`config.mk`:
```
export PLATFORM = asap7
export DESIGN_NAME = channel_deskew
export DESIGN_NICKNAME = d
export VERILOG_FILES = /design/src/rtl/tmds_pkg.sv /design/src/rtl/lane_delay.sv /design/src/rtl/channel_deskew.sv
export SDC_FILE = /design/constraint.sdc
export NUM_CORES = 1
export LEC_CHECK = 0
export ABC_AREA = 1
export BUFFER_PORTS_ARGS = -buffer_cell BUFx2_ASAP7_75t_R
export CAP_MARGIN = 25
export CORE_UTILIZATION = 30
export CORNER = BC
export DETAILED_ROUTE_END_ITERATION = 7
export HOLD_SLACK_MARGIN = 8.0
export PLACE_DENSITY = 0.56
export RECOVER_POWER = 100
export SLEW_MARGIN = 20
export SYNTH_ARGS = -nofsm -noshare
export SYNTH_HDL_FRONTEND = slang
export SYNTH_SLANG_ARGS = --single-unit
```
`constraint.sdc`:
```
# times in ps, capacitances in fF
create_clock -name clk_i -period 450 [get_ports clk_i]
set_input_delay 90 -clock clk_i [delete_from_list [all_inputs] [get_ports clk_i]]
set_output_delay 90 -clock clk_i [all_outputs]
set_load 2 [all_outputs]
```
`src/rtl/tmds_pkg.sv`:
```
`default_nettype none
// ============================================================================
//  Module      : tmds_pkg
//  Description : Shared TMDS definitions: the four DVI control-token symbols,
//                a token classifier and the deskew FSM state type.
//  Revision    : 1.0 - initial release
// ============================================================================
package tmds_pkg;

    localparam logic [9:0] C_CTRL_TOKEN_0 = 10'b1101010100;
    localparam logic [9:0] C_CTRL_TOKEN_1 = 10'b0010101011;
    localparam logic [9:0] C_CTRL_TOKEN_2 = 10'b0101010100;
    localparam logic [9:0] C_CTRL_TOKEN_3 = 10'b1010101011;

    typedef enum logic [1:0] {
        ST_SEARCH  = 2'd0,
        ST_MEASURE = 2'd1,
        ST_LOCKED  = 2'd2
    } deskew_state_t;

    function automatic logic is_ctrl_token(input logic [9:0] sym);
        return (sym == C_CTRL_TOKEN_0) || (sym == C_CTRL_TOKEN_1) ||
               (sym == C_CTRL_TOKEN_2) || (sym == C_CTRL_TOKEN_3);
    endfunction

endpackage
`default_nettype wire

```
`src/rtl/lane_delay.sv`:
```
`default_nettype none
// ============================================================================
//  Module      : lane_delay
//  Description : Variable delay line for one lane. Holds the last MAX_SKEW
//                accepted symbols; sel = 0 passes the input straight through,
//                sel = j returns the symbol accepted j beats ago.
//  Ports       : clk, rst (async, active-high), advance (beat enable),
//                din (symbol in), sel (delay 0..MAX_SKEW), dout (delayed)
//  Revision    : 1.0 - initial release
// ============================================================================
module lane_delay #(
    parameter int WIDTH    = 10,
    parameter int MAX_SKEW = 4,
    parameter int SEL_W    = 3
) (
    input  logic             clk,
    input  logic             rst,
    input  logic             advance,
    input  logic [WIDTH-1:0] din,
    input  logic [SEL_W-1:0] sel,
    output logic [WIDTH-1:0] dout
);

    logic [MAX_SKEW-1:0][WIDTH-1:0] r_taps;

    // The taps keep shifting regardless of sel, so a delay change only
    // re-selects history rather than refilling the line.
    always_ff @(posedge clk or posedge rst) begin
        if (rst) begin
            r_taps <= '0;
        end else if (advance) begin
            r_taps[0] <= din;
            for (int i = 1; i < MAX_SKEW; i++) begin
                r_taps[i] <= r_taps[i-1];
            end
        end
    end

    always_comb begin
        dout = din;
        for (int i = 0; i < MAX_SKEW; i++) begin
            if (sel == SEL_W'(i + 1)) begin
                dout = r_taps[i];
            end
        end
    end

endmodule
`default_nettype wire

```
`src/rtl/channel_deskew.sv`:
```
`default_nettype none
// ============================================================================
//  Module      : channel_deskew
//  Description : Receive-side TMDS lane aligner. Measures the per-lane offset
//                of the blanking->active edge, then delays the early lanes
//                so all lanes leave beat-aligned. Confirms alignment on the
//                delayed lanes and relocks after repeated misaligned edges.
//  Ports       : clk_i, rst_i (async, active-high), data_i/valid_i (lane k at
//                bits [k*WIDTH +: WIDTH]), data_o/valid_o (registered),
//                locked_o (high while in LOCKED)
//  Options     : CHANNEL_DESKEW_STATS_EN adds lane_delay_o (current delays)
//                and relock_cnt_o (saturating LOCKED->SEARCH count)
//  Revision    : 1.0 - initial release
// ============================================================================
module channel_deskew
    import tmds_pkg::*;
#(
    parameter int WIDTH          = 10,
    parameter int N_LANES        = 3,
    parameter int MAX_SKEW       = 4,
    parameter int MIN_RUN        = 8,
    parameter int MISMATCH_LIMIT = 2
) (
    input  logic                     clk_i,
    input  logic                     rst_i,
    input  logic [N_LANES*WIDTH-1:0] data_i,
    input  logic                     valid_i,
    output logic [N_LANES*WIDTH-1:0] data_o,
    output logic                     valid_o,
    output logic                     locked_o
`ifdef CHANNEL_DESKEW_STATS_EN
    ,
    output logic [N_LANES*$clog2(MAX_SKEW+1)-1:0] lane_delay_o,
    output logic [7:0]                            relock_cnt_o
`endif
);

    localparam int C_OFS_W = $clog2(MAX_SKEW + 1);
    localparam int C_RUN_W = $clog2(MIN_RUN + 1);
    localparam int C_MIS_W = $clog2(MISMATCH_LIMIT + 1);

    localparam logic [C_RUN_W-1:0] C_RUN_SAT  = C_RUN_W'(MIN_RUN);
    localparam logic [C_OFS_W-1:0] C_CNT_LAST = C_OFS_W'(MAX_SKEW);
    localparam logic [C_MIS_W-1:0] C_MIS_LAST = C_MIS_W'(MISMATCH_LIMIT - 1);

    logic [N_LANES-1:0][WIDTH-1:0]   w_raw;
    logic [N_LANES-1:0][WIDTH-1:0]   w_dly;
    logic [N_LANES-1:0]              w_edge_raw;
    logic [N_LANES-1:0]              w_edge_dly;

    deskew_state_t                   r_state,   w_state_nxt;
    logic [C_OFS_W-1:0]              r_cnt,     w_cnt_nxt;
    logic [N_LANES-1:0]              r_capt,    w_capt_nxt;
    logic [N_LANES-1:0][C_OFS_W-1:0] r_ofs,     w_ofs_nxt;
    logic [N_LANES-1:0][C_OFS_W-1:0] r_sel,     w_sel_nxt;
    logic [C_MIS_W-1:0]              r_mis,     w_mis_nxt;
    logic [C_OFS_W-1:0]              w_max;

    // ------------------------------------------------------------------
    // Per-lane delay line and edge detectors. Edges are detected both on
    // the raw lane (for measurement) and on the delayed lane (to confirm
    // alignment while locked).
    // ------------------------------------------------------------------
    genvar k;
    generate
        for (k = 0; k < N_LANES; k++) begin : g_lane
            logic [C_RUN_W-1:0] r_run_raw;
            logic [C_RUN_W-1:0] r_run_dly;
            logic               w_tok_raw;
            logic               w_tok_dly;

            assign w_raw[k] = data_i[k*WIDTH +: WIDTH];

            lane_delay #(
                .WIDTH    (WIDTH),
                .MAX_SKEW (MAX_SKEW),
                .SEL_W    (C_OFS_W)
            ) u_delay (
                .clk     (clk_i),
                .rst     (rst_i),
                .advance (valid_i),
                .din     (w_raw[k]),
                .sel     (r_sel[k]),
                .dout    (w_dly[k])
            );

            assign w_tok_raw = is_ctrl_token(w_raw[k]);
            assign w_tok_dly = is_ctrl_token(w_dly[k]);

            always_ff @(posedge clk_i or posedge rst_i) begin
                if (rst_i) begin
                    r_run_raw <= '0;
                    r_run_dly <= '0;
                end else if (valid_i) begin
                    if (!w_tok_raw)
                        r_run_raw <= '0;
                    else if (r_run_raw != C_RUN_SAT)
                        r_run_raw <= r_run_raw + 1'b1;

                    if (!w_tok_dly)
                        r_run_dly <= '0;
                    else if (r_run_dly != C_RUN_SAT)
                        r_run_dly <= r_run_dly + 1'b1;
                end
            end

            assign w_edge_raw[k] = valid_i & ~w_tok_raw & (r_run_raw == C_RUN_SAT);
            assign w_edge_dly[k] = valid_i & ~w_tok_dly & (r_run_dly == C_RUN_SAT);
        end
    endgenerate

    // ------------------------------------------------------------------
    // Deskew FSM: state register
    // ------------------------------------------------------------------
    always_ff @(posedge clk_i or posedge rst_i) begin
        if (rst_i) begin
            r_state <= ST_SEARCH;
            r_cnt   <= '0;
            r_capt  <= '0;
            r_ofs   <= '0;
            r_sel   <= '0;
            r_mis   <= '0;
        end else begin
            r_state <= w_state_nxt;
            r_cnt   <= w_cnt_nxt;
            r_capt  <= w_capt_nxt;
            r_ofs   <= w_ofs_nxt;
            r_sel   <= w_sel_nxt;
            r_mis   <= w_mis_nxt;
        end
    end

    // ------------------------------------------------------------------
    // Deskew FSM: next state. Everything is gated by valid_i so idle
    // beats are invisible to the offset count.
    // ------------------------------------------------------------------
    always_comb begin
        w_state_nxt = r_state;
        w_cnt_nxt   = r_cnt;
        w_capt_nxt  = r_capt;
        w_ofs_nxt   = r_ofs;
        w_sel_nxt   = r_sel;
        w_mis_nxt   = r_mis;
        w_max       = '0;

        if (valid_i) begin
            case (r_state)
                ST_SEARCH: begin
                    if (|w_edge_raw) begin
                        w_capt_nxt = w_edge_raw;
                        w_ofs_nxt  = '0;
                        w_cnt_nxt  = C_OFS_W'(1);
                        if (&w_edge_raw) begin
                            w_sel_nxt   = '0;
                            w_mis_nxt   = '0;
                            w_state_nxt = ST_LOCKED;
                        end else begin
                            w_state_nxt = ST_MEASURE;
                        end
                    end
                end

                ST_MEASURE: begin
                    // Only the first edge of each lane is recorded.
                    for (int i = 0; i < N_LANES; i++) begin
                        if (w_edge_raw[i] && !r_capt[i]) begin
                            w_capt_nxt[i] = 1'b1;
                            w_ofs_nxt[i]  = r_cnt;
                        end
                    end
                    if (&w_capt_nxt) begin
                        // Latest lane gets no delay; earlier lanes wait for it.
                        for (int i = 0; i < N_LANES; i++) begin
                            if (w_ofs_nxt[i] > w_max)
                                w_max = w_ofs_nxt[i];
                        end
                        for (int i = 0; i < N_LANES; i++) begin
                            w_sel_nxt[i] = w_max - w_ofs_nxt[i];
                        end
                        w_mis_nxt   = '0;
                        w_state_nxt = ST_LOCKED;
                    end else if (r_cnt == C_CNT_LAST) begin
                        w_state_nxt = ST_SEARCH;
                    end else begin
                        w_cnt_nxt = r_cnt + 1'b1;
                    end
                end

                ST_LOCKED: begin
                    if (&w_edge_dly) begin
                        w_mis_nxt = '0;
                    end else if (|w_edge_dly) begin
                        if (r_mis == C_MIS_LAST) begin
                            w_mis_nxt   = '0;
                            w_state_nxt = ST_SEARCH;
                        end else begin
                            w_mis_nxt = r_mis + 1'b1;
                        end
                    end
                end

                default: begin
                    w_state_nxt = ST_SEARCH;
                end
            endcase
        end
    end

    // ------------------------------------------------------------------
    // Shared output register
    // ------------------------------------------------------------------
    always_ff @(posedge clk_i or posedge rst_i) begin
        if (rst_i) begin
            data_o  <= '0;
            valid_o <= 1'b0;
        end else begin
            valid_o <= valid_i;
            if (valid_i)
                data_o <= w_dly;
        end
    end

    assign locked_o = (r_state == ST_LOCKED);

`ifdef CHANNEL_DESKEW_STATS_EN
    logic [7:0] r_relock_cnt;

    always_ff @(posedge clk_i or posedge rst_i) begin
        if (rst_i) begin
            r_relock_cnt <= '0;
        end else if ((r_state == ST_LOCKED) && (w_state_nxt == ST_SEARCH) &&
                     (r_relock_cnt != 8'hFF)) begin
            r_relock_cnt <= r_relock_cnt + 8'd1;
        end
    end

    assign relock_cnt_o = r_relock_cnt;
    assign lane_delay_o = r_sel;
`endif

endmodule
`default_nettype wire

```
# Word-level counts from Yosys, hierarchy flattened
# Cells that the tools add are included.
# op_classes
n_addsub,11
multipliers,0
div_mod_pow,0
order_cmp,3
eq_ne,68
n_shift,0
muxes,81
bitwise,18
n_reduce_logical,43
# ops
op,n
$eq 10x10->1 const B,12
$mux 10,12
$mux 3,25
$eq 10x8->1 const B,6
$eq 10x9->1 const B,6
$mux 4,12
$mux 9,4
$pmux 9 s2,2
$mux 2,13
$add 4x1->4 const B,6
$eq 4x4->1 const B,6
$ne 4x4->1 const B,6
$eq 3x2->1 const B,6
$logic_or 1x1->1,18
$ne 2x1->1 const B,8
$and 1x1->1,12
$eq 3x3->1 const B,4
$ne 2x2->1 const B,6
$pmux 2 s3,2
$pmux 3 s2,2
$reduce_and 2->1,6
$reduce_and 3->1,4
$reduce_and 6->1,2
$reduce_and 5->1,2
18 further kinds,42
# word_totals
register_bits,203
latch_bits,0
ram_bits,0
rom_bits,0
out_inout_bits,32
n_memories,0

# Longest topological paths before layout
# Gate-level depths: netlist of the first run.
# logic_depth
ltp_word,29
ltp_mapped,23
mapped_depth_nobuf,23

# Cells and area by module
# From an unflattened synthesis of the first run, not the netlist that was laid out.
# hier_totals
cells_unflattened,1361
area_unflattened_um2,182.979
# modules_own_cells
module,n_inst,cells_each,area_each_um2
lane_delay,3,237,33.782
channel_deskew,1,650,81.633

# Least setup slack after synthesis of the first run
# No wires, ideal clock.
# synth_path
kind,input-to-reg
from,input port valid_i
to,register r_sel[1] (netlist name)
setup_time_ps,15.6
arrival_ps,414.4
t_required_ps,434.4
path_slack_ps,20.0
cell_stages,18
cell_sequence,BUFx2 > AND3x2 > INVx2 > NOR3x2 > AOI21x1 > NOR2x2 > NOR2x2 > INVx1 > OAI21x1 > NAND2x1 > AOI21x1 > AOI21x1 > NAND2x2 > NAND2x1 > NOR2x1 > AO21x1 > FAx1 > OAI22x1
# synth_between
elab_chain_len,24
# synth_lines
item,line,source
from (decl),channel_deskew.sv:27,"input logic valid_i,"
$and 1x1->1 (2 in a row),channel_deskew.sv:107,assign w_edge_raw[k] = valid_i & ~w_tok_raw & (r_run_raw == C_RUN_SAT);
$logic_and 1x1->1,channel_deskew.sv:166,if (w_edge_raw[i] && !r_capt[i]) begin
$mux 3,channel_deskew.sv:166,
$mux 3,channel_deskew.sv:147,case (r_state)
$mux 3,channel_deskew.sv:146,if (valid_i) begin
$gt 3x1->1,channel_deskew.sv:174,if (w_ofs_nxt[i] > w_max)
$mux 3,channel_deskew.sv:174,
$mux 3,channel_deskew.sv:171,if (&w_capt_nxt) begin
[... 7 more ...],--,
$gt 3x3->1,channel_deskew.sv:174,
$mux 3,channel_deskew.sv:174,
$mux 3,channel_deskew.sv:171,
$mux 3,channel_deskew.sv:147,
$mux 3,channel_deskew.sv:146,
$sub 3x3->3,channel_deskew.sv:178,w_sel_nxt[i] = w_max - w_ofs_nxt[i];
$mux 9,channel_deskew.sv:171,
$pmux 9 s2,channel_deskew.sv:147,
to (signal assigned),channel_deskew.sv:128,r_sel <= w_sel_nxt;
to (decl),channel_deskew.sv:55,"logic [N_LANES-1:0][C_OFS_W-1:0] r_sel, w_sel_nxt;"
# Parallel ways exist; a longest one is shown, timed or not. The select of a mux whose other input is x is not followed.
# A chain may end at the register's enable or synchronous reset.

# Final worst setup path of the first run
# layout_path
from,register g_lane[0].r_run_raw[0]
to,register r_sel[1] (netlist name)
# layout_between
elab_chain_len,24
# layout_lines
item,line,source
from (decl),channel_deskew.sv:67,logic [C_RUN_W-1:0] r_run_raw;
from (signal assigned),channel_deskew.sv:98,r_run_raw <= r_run_raw + 1'b1;
$eq 4x4->1 (*),channel_deskew.sv:107,
$and 1x1->1 (*),channel_deskew.sv:107,
$logic_and 1x1->1,channel_deskew.sv:166,
$mux 3,channel_deskew.sv:166,
$mux 3,channel_deskew.sv:147,
$mux 3,channel_deskew.sv:146,
$gt 3x1->1,channel_deskew.sv:174,
$mux 3,channel_deskew.sv:174,
[... 8 more ...],--,
$gt 3x3->1,channel_deskew.sv:174,
$mux 3,channel_deskew.sv:174,
$mux 3,channel_deskew.sv:171,
$mux 3,channel_deskew.sv:147,
$mux 3,channel_deskew.sv:146,
$sub 3x3->3,channel_deskew.sv:178,
$mux 9,channel_deskew.sv:171,
$pmux 9 s2,channel_deskew.sv:147,
# Every way passes the cells marked *; elsewhere a longest branch is shown, timed or not. The select of a mux whose other input is x is not followed.

==> results.md, run 1 <==
- Setup bufs post-CTS: 0
- Fin. Hold Viols: 0
- Worst Setup Start Kind: flop
- Origin of the worst setup path: g_lane[0].r_run_raw[0]
- Post-synthesis xor/xnor area fraction: 0.00177
- Final Critical Period: 417 ps
- Simple-gate share of the synthesized area: 0.281
- Detailed Routing Iterations Pass 1: 4
- Area leader, netlist: DFFASRHQNx1
- GRT overflow: 0
- Main combinational cell family by area after synthesis: simple AND/OR/NAND/NOR gates
- Clk root buf: BUFx8
- First DRT Iteration DRCs: between 200 and 300
- Internal cell power: roughly 1.1 mW
- Routability cong.: ~0.54
- Drt drc: 0
- Core Util, Final: 0.344
- Placed Instances: ~1800
- Area grow syn2layout: 13.1%
- Fin area: about 200 sq um
- Adder-cell area share of the yosys netlist: 0.00225
- Clk sinks: 203
- Most used cell along the critical path: NAND2x1
- Antenna-violating nets left: 0
- RSZ-0062 raised after global routing: no
- Total die area: a little over 700 sq um
- Post-synthesis compound-gate area fraction: 0.212
- Ys async rst share: 1.00
- Max cap viols: 1
- CTS tree: done
- Warnings from Yosys: 1
- Longest Clk Path Bufs: 3
- Port buffer count: 64
- Pins Over Slew Limit: 79
- Final WL: about 3.6 mm
- Post-DP HPWL: about 2.6 mm
- Gate power share: 0.270
- Share of total power in the clock network: 0.334
- Mean post-synth cell area: approximately 0.13 sq um
- Most common cell in the netlist: NOR2x1
- Placed inst area: approximately 200 sq um
- GRT Resource Usage Total: 0.0609
- CP cell instances: NAND2x1 -> NOR2x1 -> AND2x2 -> INVx1 -> NOR2x1 -> AOI21x1 -> NOR2x1 -> NAND2x1 -> NAND2x1 -> OAI21x1 -> NAND2x1 -> NAND2x2 -> OAI21x1 -> INVx3 -> NAND2x2 -> NAND2x1 -> NOR2x1 -> AO21x1 -> FAx1 -> OAI22x1
- First-pass GRT wire length: between 5 and 6 mm
- Chip width: roughly 27 um
- Non-Filler Instances: roughly 1900
- Worst flop-to-flop path startpoint: g_lane[0].r_run_raw[0]
- Peak supply drop: roughly 3.2 mV
- Pwr dens: 8350 mW/mm^2
- Highest-delay cell along the critical path: DFFASRHQNx1
- Dominant cells by area after synthesis: DFFASRHQNx1, NOR2x1, AO21x1
- Hold_sp: valid_i
- Sw power: roughly 0.60 mW
- Insertion delay to the later sink of the worst-skew pair: 64 ps
- Final setup fails: 0
- Sequential area share after synthesis: 0.425
- CP required: roughly 490 ps
- Layout cell share with drive strength beyond 1: 0.164
- Status: finished, violations left
- Most frequently used flop master after synthesis: DFFASRHQNx1
- Crit share post-route: 0.926
- Worst-path clk slew: between 10 and 15 ps
- Yosys top cell area share: 0.425
- Synth top cells by count: NOR2x1, AO21x1, INVx1
- Leakage: around 100 nW
- Synthesized flop and latch total: ~200
- Critical path class: flop to flop
- Critical path data arrival time: ~460 ps
- Total power: approximately 1.7 mW
- Cells after Synth: ~1400
- I/O pins: 65
- Failing checks: max-capacitance violations, max-slew violations
- Hold Path Class: input pin to flop
- Worst hold margin: ~36 ps
- Setup crit end kind: flop
- Peak Freq: around 2400 MHz
- Final Net Count: around 1700
- Max H-tree Level: 1
- Vias in the first global route: 11300
- Row cnt: 90
- Worst-Margin Slew: about 540 ps
- CTS Buf Count: 13
- # diodes: 0
- Hold buffers post-CTS: 0
- Sw Ratio: 0.353
- Post_cts resized: 0
- Worst-path fanout max: 7
- Placeable Area: 596 sq um
- Fin Clk Skew: 7.07 ps
- Via density: between 6 and 7
- Die H: roughly 27 um
- Flop pwr share: 0.396
- WL/cell: between 1.5 and 2 um
- Largest net degree at the start of global routing: 79
- Post-Syn Area: approximately 180 sq um
- Worst slew margin: -0.689
- Max stage delay on crit path: between 50 and 60 ps
- Yosys cell types: 36
- DR vias: approximately 12000
- Starting Density: 0.304
## cells by family after synthesis
logic type	Yosys count
AND/OR/NAND/NOR	527
buffers and inverters	281
other	1
AO/OA/AOI/OAI	382
adder cells (fa/ha/maj)	2
flip-flops	203
XOR/XNOR	2
## flip-flops by register name, summed over array words and instances (netlist names), 3 cells and up
name                   cells
r_sel                      9
r_cnt                      3
r_capt                     3
r_ofs                      9
data_o                    30
g_lane.u_delay.r_taps    120
g_lane.r_run_raw          12
g_lane.r_run_dly          12
## layout by cell type, fill, tap and decap left out, drive strengths merged, types with 21 or more instances in the layout
cell,n
NAND2,136
DFFASRHQN,203
AOI21,54
AND3,37
NOR3,21
TIEHI,203
AO21,216
OA21,32
OA211,21
INV,223
BUF,134
NOR2,240
AND2,56
OAI21,23
## critical path, delay by kind of cell, from the launching register on
family | cells | cell delay [ps]
buffers and inverters | 2 | 20
adders and majority gates | 1 | 42
and+or+nand+nor | 12 | 188
AOI/OAI and AO/OA | 5 | 91
DFF | 1 | 52
## layout make-up
type / instances / area, sq um
repair buffers: 114 / 8.79
inverters: 221 / 9.81
multi-input cells: 913 / 89.9
clock buffers: 20 / 5.09
tie cells: 203 / 8.88
clock inverters: 2 / 0.248
well taps: 180 / 5.25
flip-flops and latches: 203 / 77.0
fillers: 2892 / 391
## final timing paths
check / to / slack (ps) / depth (start not counted)
worst max register to register: r_sel[1] / 33 / 20
worst min register to register: r_mis[1] / 37 / 1
min in group asynchronous: g_lane[1].u_delay.r_taps[35] / 146 / 2
worst max-delay path: r_sel[1] / 33 / 20
max in group asynchronous: data_o[20] / 74 / 3
worst min-delay path: valid_o / 36 / 1
## per-layer routing
metal | part of all wire | GRT usage | wire (um) | vias to the layer above
M7 | 0 | 0 | 0 | -
M6 | 0 | 0 | 0 | 0
M5 | 0.027 | 0.0134 | 98 | 0
M4 | 0.047 | 0.00880 | 167 | 71
M3 | 0.50 | 0.126 | 1770 | 365
M2 | 0.43 | 0.148 | 1540 | 6922
M1 | - | - | - | 4812
## power by group through the flow
| stage | clock, mW | sequential (mW) | combinational [mW] |
|---|---|---|---|
| floorplan | 0 | 0.670 | 0.399 |
| global placement | 0 | 0.687 | 0.461 |
| detailed placement | 0 | 0.688 | 0.464 |
| CTS | 0.582 | 0.677 | 0.465 |
| global route | 0.602 | 0.682 | 0.490 |
| finish | 0.572 | 0.676 | 0.462 |
## metrics by stage
step | setup WS, ps | setup TNS, ps
after floorplan | 20.0 | 0
after global placement | 2.17 | 0
after detailed placement | -2.95 | -5.47
after CTS | 41.6 | 0
after global routing | 14.9 | 0
final | 33.4 | 0
No activity file was read; power rests on OpenSTA's default activity.
==> inputs of run 2 (changes only) <==
Settings changed: CORE_UTILIZATION 30 to 45, PLACE_DENSITY 0.56 to 0.73.
==> run 2 against run 1 <==
  * The run still ends with max-capacitance violations, max-slew violations unresolved
  * Final cell count fell by 1.2%
  * Clock skew is 1.5 ps lower
  * Count of clock-buffer cells in the layout increased by 19
  * Non-clock buffer count fell by 9
  * Register-to-register slack about the same
  * Die area fell by 31%
  * Wire length decreased by 7.8%
  * Total power shrank 2.0%
  * Sequential power about the same
  * Core utilization rose by 16 points
  * Critical path type unchanged
  * Largest cell class unchanged
  * Largest power group unchanged
==> results.md, run 2 (synthesized netlist as in run 1, its figures left out) <==
- Crit share post-route: 0.928 (+0.00242)
- Die H: 22.1 um (-17%)
- Post_cts resized: 0 (unchanged)
- Fin. Hold Viols: 0 (unchanged)
- Longest Clk Path Bufs: 3 (unchanged)
- Placeable Area: 400 sq um (-33%)
- First DRT Iteration DRCs: 320 (+10%)
- Peak supply drop: 2.49 mV (-23%)
- CTS Buf Count: 25 (+12)
- Commonest non-fill, non-tap cell in the layout: NOR2x1
- Final Net Count: 1707 (+0.18%)
- Worst slew margin: -0.380 (+0.309)
- Largest reg by FF count: g_lane.u_delay.r_taps
- Setup crit end kind: flop
- RSZ-0062 raised after global routing: no
- Antenna-violating nets left: 0 (unchanged)
- Hold Path Class: input pin to flop
- WL M2: 1.26 mm (-19%)
- Largest register FFs: 120 (unchanged)
- I/O pins: 65 (unchanged)
- Critical path data arrival time: 474 ps (+13 ps)
- Core Util, Final: 0.508 (+0.165)
- Worst-Margin Slew: 442 ps (-99.0 ps)
- Largest net degree at the start of global routing: 100 (+27%)
- Chip width: 22.1 um (-17%)
- Largest regs: g_lane.u_delay.r_taps x120, data_o x30
- Final Critical Period: 418 ps (+1.09 ps)
- GRT overflow: 0 (unchanged)
- Final setup fails: 0 (unchanged)
- Max H-tree Level: 1 (unchanged)
- Via density: 6.73 (+2.6%)
- Row cnt: 74 (-18%)
- Max cap viols: 2 (+1)
- Clk root buf: BUFx4
- Area grow syn2layout: 12.3%
- WL/cell: 1.80 um (-6.6%)
- Layout cell share with drive strength beyond 1: 0.169 (+0.00506)
- Clk sinks: 203 (unchanged)
- Setup TNS: 0 ps (unchanged)
- Pwr dens: 8230 mW/mm^2 (-1.4%)
- M4 WL: 279 um (+67%)
- Drt drc: 0 (unchanged)
- Vias in the first global route: 11400 (+0.87%)
- Peak Freq: 2390 MHz (-0.26%)
- Insertion delay to the later sink of the worst-skew pair: 74 ps (+10 ps)
- Setup bufs post-CTS: 0 (unchanged)
- Total power: 1.68 mW (-2.0%)
- GRT Resource Usage Total: 0.0827 (+0.0218)
- Worst-path clk slew: 12 ps (-3 ps)
- Post-DP HPWL: 2.40 mm (-8.5%)
- DR vias: 12300 (+1.3%)
- Most frequent cells in the layout: NOR2x1, AO21x1, INVx1, DFFASRHQNx1, TIEHIx1
- Worst-path fanout max: 6 (-1)
- Worst slack at placement: -3.70 ps (-0.748 ps)
- Pins Over Slew Limit: 164 (+110%)
- Failing checks: max-capacitance violations, max-slew violations
- Critical path class: flop to flop
- Final Worst Setup Slack: 32.3 ps (-1.09 ps)
- Leakage: 98.4 nW (-1.2%)
- Total die area: 487 sq um (-31%)
- Routability cong.: 0.585 (+8.4%)
- CP required: 506 ps (+12 ps)
- Fin Clk Skew: 5.55 ps (-1.52 ps)
- # diodes: 0 (unchanged)
- Status: finished, violations left
- First-pass GRT wire length: 5.45 mm (-4.9%)
- CTS tree: done
- Final WL: 3.30 mm (-7.8%)
- Worst Setup Start Kind: flop
- Detailed Routing Iterations Pass 1: 4 (unchanged)
- Port buffer count: 64 (unchanged)
- Hold buffers post-CTS: 0 (unchanged)
- Starting Density: 0.453 (+0.149)
- DR WL M3: 1.68 mm (-5.0%)
[run 2: changes by cell type in the layout (fill, tap and decap cells not counted), moves of 3 or more]
cell     before  now
BUFx4         0    3
BUFx8         5   25
BUFx16f      10    0
BUFx3        33   30
BUFx12        4    0
BUFx2        82   86
[run 2: power by group]
group          switching, mW  leakage, nW  internal [mW]  total, mW
logic                  0.276         71.3          0.186      0.462
registers             0.0722         22.5          0.603      0.675
clock network          0.238         4.61          0.300      0.538
[run 2: area by class of cell]
class	count	area (sq um)
clock buffers	39	5.48
clock inverters	1	0.117
multi-input cells	913	89.9
fillers	2116	197
flip-flops and latches	203	77.0
inverters	221	9.83
repair buffers	105	8.09
well taps	148	4.32
tie cells	203	8.88
[run 2: worst paths after layout]
kind	startpoint	cells after the start	slack (ps)	endpoint
max	g_lane[0].r_run_raw[1]	20	32	r_sel[4]
min	valid_i	1	24	valid_o
max reg2reg	g_lane[0].r_run_raw[1]	20	32	r_sel[4]
min reg2reg	r_mis[1]	1	38	r_mis[1]
max in group asynchronous	rst_i	3	122	g_lane[0].u_delay.r_taps[0]
min in group asynchronous	rst_i	2	111	g_lane[1].u_delay.r_taps[37]
[run 2: worst max-delay path, cell delays in order, from the launching register on]
cell         delay [ps]
DFFASRHQNx1          52
NAND2x1              17
NOR2x1               13
AND2x2               23
NAND3x2              27
NOR3x1               21
NOR2x2               16
NAND2x1               9
NAND2x1              14
AOI21x1              16
NAND2x1              20
NAND2x2               9
OAI21x1              16
INVx3                 8
NAND2x1              20
BUFx3                20
NAND3x1              11
AOI21x1              15
INVx1                11
FAx1                 41
OAI22x1              14
[run 2: stage by stage]
step / hold slack, ps / instances / area [sq um]
final: 23.7 / 1833 / 204
after global routing: 19.2 / 1833 / 204
after CTS: 20.1 / 1832 / 204
after detailed placement: 37.6 / 1792 / 198
after global placement: 35.8 / 1792 / 198
after floorplan: 34.5 / 1600 / 190
[run 2: routing by layer]
layer,up-vias,share of wire,global-route usage
M1,4825,-,-
M2,6840,0.38,0.199
M3,591,0.51,0.175
M4,72,0.085,0.0143
M5,0,0.025,0.0144
M6,0,0,0
M7,-,0,0
==> inputs of run 3 (changes only) <==
Settings changed: CELL_PAD_IN_SITES_DETAIL_PLACEMENT set to 1, CELL_PAD_IN_SITES_GLOBAL_PLACEMENT set to 2, CORE_UTILIZATION 45 to 38, PLACE_DENSITY 0.73 to 0.86.
==> run 3 against run 2 <==
  * The flow finishes with violations (max-slew violations)
  * Critical endpoint is now r_sel[1]
  * Largest power group unchanged
  * Critical path depth is 1 higher
  * Sequential share of layout area is 0.081 points higher
  * Die area is 17% higher
  * Count of clock-buffer cells in the layout is 20 lower
  * Wire length is 7.8% higher
  * Global-route usage is 0.63 points lower
  * Clock skew is 0.26 ps higher
==> results.md, run 3 (synthesized netlist as in run 1, its figures left out) <==
- Largest reg by FF count: g_lane.u_delay.r_taps
- Max H-tree Level: 1 (unchanged)
- Clk root buf: BUFx8
- Final Net Count: 1693 (-0.82%)
- Row cnt: 80 (+8.1%)
- Max cap viols: 0 (-2)
- Die H: 23.8 um (+8.0%)
- Top layer in use: M5
- Leakage: 98.3 nW (-0.15%)
- Routability cong.: 0.548 (-6.3%)
- RSZ-0062 raised after global routing: no
- Sequential cell area: 77.0 sq um (unchanged)
- CTS tree: done
- Critical path data arrival time: 464 ps (-10 ps)
- Crit share post-route: 0.933 (+0.00449)
- CP required: 494 ps (-12 ps)
- Setup bufs post-CTS: 0 (unchanged)
- Flop2flop setup slack: 30 ps (-2 ps)
- Critical path class: flop to flop
- Fin. Hold Viols: 0 (unchanged)
- Pwr dens: 8280 mW/mm^2 (+0.64%)
- Sw power: 0.596 mW (+1.7%)
- Max stage delay on crit path: 51 ps (about the same)
- Insertion delay to the later sink of the worst-skew pair: 62 ps (-12 ps)
- Hold Path Class: input pin to flop
- Longest Clk Path Bufs: 3 (unchanged)
- Worst-path clk slew: 15 ps (+3 ps)
- Final setup fails: 0 (unchanged)
- GRT overflow: 0 (unchanged)
- Top Family by Delay on Critical Path: simple AND/OR/NAND/NOR gates
- Hold buffers post-CTS: 0 (unchanged)
- Highest-delay cell along the critical path: DFFASRHQNx1
- Most frequent cells in the layout: NOR2x1, AO21x1, INVx1, DFFASRHQNx1, TIEHIx1
- Vias in the first global route: 11800 (+4.0%)
- DR vias: 12000 (-2.5%)
- Worst slew margin: -0.0924 (+0.287)
- FF-to-FF End: r_sel[1]
- # diodes: 0 (unchanged)
- Post-DP HPWL: 2.68 mm (+12%)
- Hold Path Stages: 1 (unchanged)
- CP cell instances: NAND2x1 -> NOR2x1 -> AND2x2 -> INVx1 -> NOR2x1 -> AOI21x1 -> NOR2x2 -> NOR2x1 -> NOR2x1 -> AOI21x1 -> NAND2x1 -> NAND2x2 -> OAI21x1 -> INVx3 -> NAND2x2 -> BUFx2 -> NAND3x1 -> AOI21x1 -> INVx1 -> FAx1 -> OAI22x1
- Chip width: 23.8 um (+8.0%)
- WL M2: 1.50 mm (+19%)
- Worst slack at placement: -6.52 ps (-2.82 ps)
- Flop pwr share: 0.402 (about the same)
- Pins Over Slew Limit: 61 (-63%)
- Most used cell along the critical path: NOR2x1
- Worst Setup Start Kind: flop
- Worst-path fanout max: 7 (+1)
- Gate power share: 0.275 (about the same)
- Internal cell power: 1.09 mW (-0.29%)
- Worst-Margin Slew: 350 ps (-92.0 ps)
- Final Worst Setup Slack: 30.3 ps (-2.02 ps)
- Drt drc: 0 (unchanged)
- WP depth: 21 (+5.0%)
- GRT Resource Usage Total: 0.0765 (-0.00626)
- Placed inst area: 199 sq um (+0.15%)
- Failing checks: max-slew violations
- Fin area: 203 sq um (-0.21%)
- Final Critical Period: 420 ps (+2.02 ps)
- Starting Density: 0.385 (-0.0672)
- Largest net degree at the start of global routing: 94 (-6.0%)
- First DRT Iteration DRCs: 263 (-18%)
- Area of the multi-input gates: 89.9 sq um (unchanged)
- Commonest non-fill, non-tap cell in the layout: NOR2x1
- Buf/Inv on CP: 4 (+1)
- CTS Buf Count: 13 (-48%)
- WL/cell: 1.95 um (+8.3%)
- Peak supply drop: 4.58 mV (+84%)
- Post_cts resized: 0 (unchanged)
- Sw Ratio: 0.355 (+0.00460)
- Placeable Area: 470 sq um (+17%)
- Area grow syn2layout: 12.1%
- Port buffer count: 64 (unchanged)
- Total power: 1.68 mW (+0.42%)
- Antenna-violating nets left: 0 (unchanged)
- Fill cell count: 3035 (+43%)
- Worst r2r path cells: 21 (+5.0%)
- Via density: 6.59 (-2.0%)
- M4 WL: 170 um (-39%)
- Setup crit end kind: flop
- Worst hold margin: 34.5 ps (+10.8 ps)
- Peak Freq: 2380 MHz (-0.48%)
- Status: finished, violations left
- Origin of the worst setup path: g_lane[0].r_run_raw[0]
- First-pass GRT wire length: 5.87 mm (+7.6%)
- Largest regs: g_lane.u_delay.r_taps x120, data_o x30
- Share of total power in the clock network: 0.323 (+0.002)
- Worst flop-to-flop path startpoint: g_lane[0].r_run_raw[0]
- Clk sinks: 203 (unchanged)
- Detailed Routing Iterations Pass 1: 4 (unchanged)
- Final WL: 3.56 mm (+7.8%)
- Crit path to: r_sel[1]
- Fin Clk Skew: 5.81 ps (+0.256 ps)
- Largest register FFs: 120 (unchanged)
- Total die area: 568 sq um (+17%)
- I/O pins: 65 (unchanged)
- Layout cell share with drive strength beyond 1: 0.158 (-0.0111)
- DR WL M3: 1.80 mm (+7.1%)
[run 3: cell count changes in the layout (fill, tap and decap cells not counted), sizes merged]
cell  previous run  this run
INV            222       223
BUF            144       122
[run 3: cell type report]
| cell class | count | share of cell area |
|---|---|---|
| Clock buffer | 19 | 0.0238 |
| Clock inverter | 2 | 0.000790 |
| Multi-Input combinational cell | 913 | 0.442 |
| Inverter | 221 | 0.0483 |
| Sequential cell | 203 | 0.379 |
| Tie cell | 203 | 0.0437 |
| Timing Repair Buffer | 103 | 0.0390 |
| Tap cell | 160 | 0.0230 |
[run 3: worst min-delay path by stage]
stage	start	end
CTS	valid_i	valid_o
floorplan	r_mis[1]	r_mis[1]
global route	valid_i	valid_o
detailed placement	g_lane[0].r_run_raw[3]	g_lane[0].r_run_raw[3]
finish	valid_i	valid_o
global placement	r_mis[1]	r_mis[1]
[run 3: stage by stage]
step	utilization	cells	setup TNS, ps
after floorplan	-	1600	0
after global routing	0.432	1824	0
after detailed placement	0.423	1802	-11.4
final	0.432	1824	0
after global placement	0.423	1802	0
after CTS	0.433	1823	0
[run 3: per-layer routing]
layer | up-vias | track usage
M7 | - | 0
M6 | 0 | 0
M5 | 0 | 0.0125
M3 | 325 | 0.163
M2 | 6840 | 0.187
M1 | 4789 | -
M4 | 69 | 0.00994
[run 3: power by group through the flow]
stage               registers [mW]  logic (mW)  clock network, mW
global placement             0.687       0.459                  0
detailed placement           0.688       0.465                  0
CTS                          0.677       0.466              0.555
finish                       0.676       0.463              0.543
global route                 0.682       0.492              0.572
floorplan                    0.670       0.399                  0
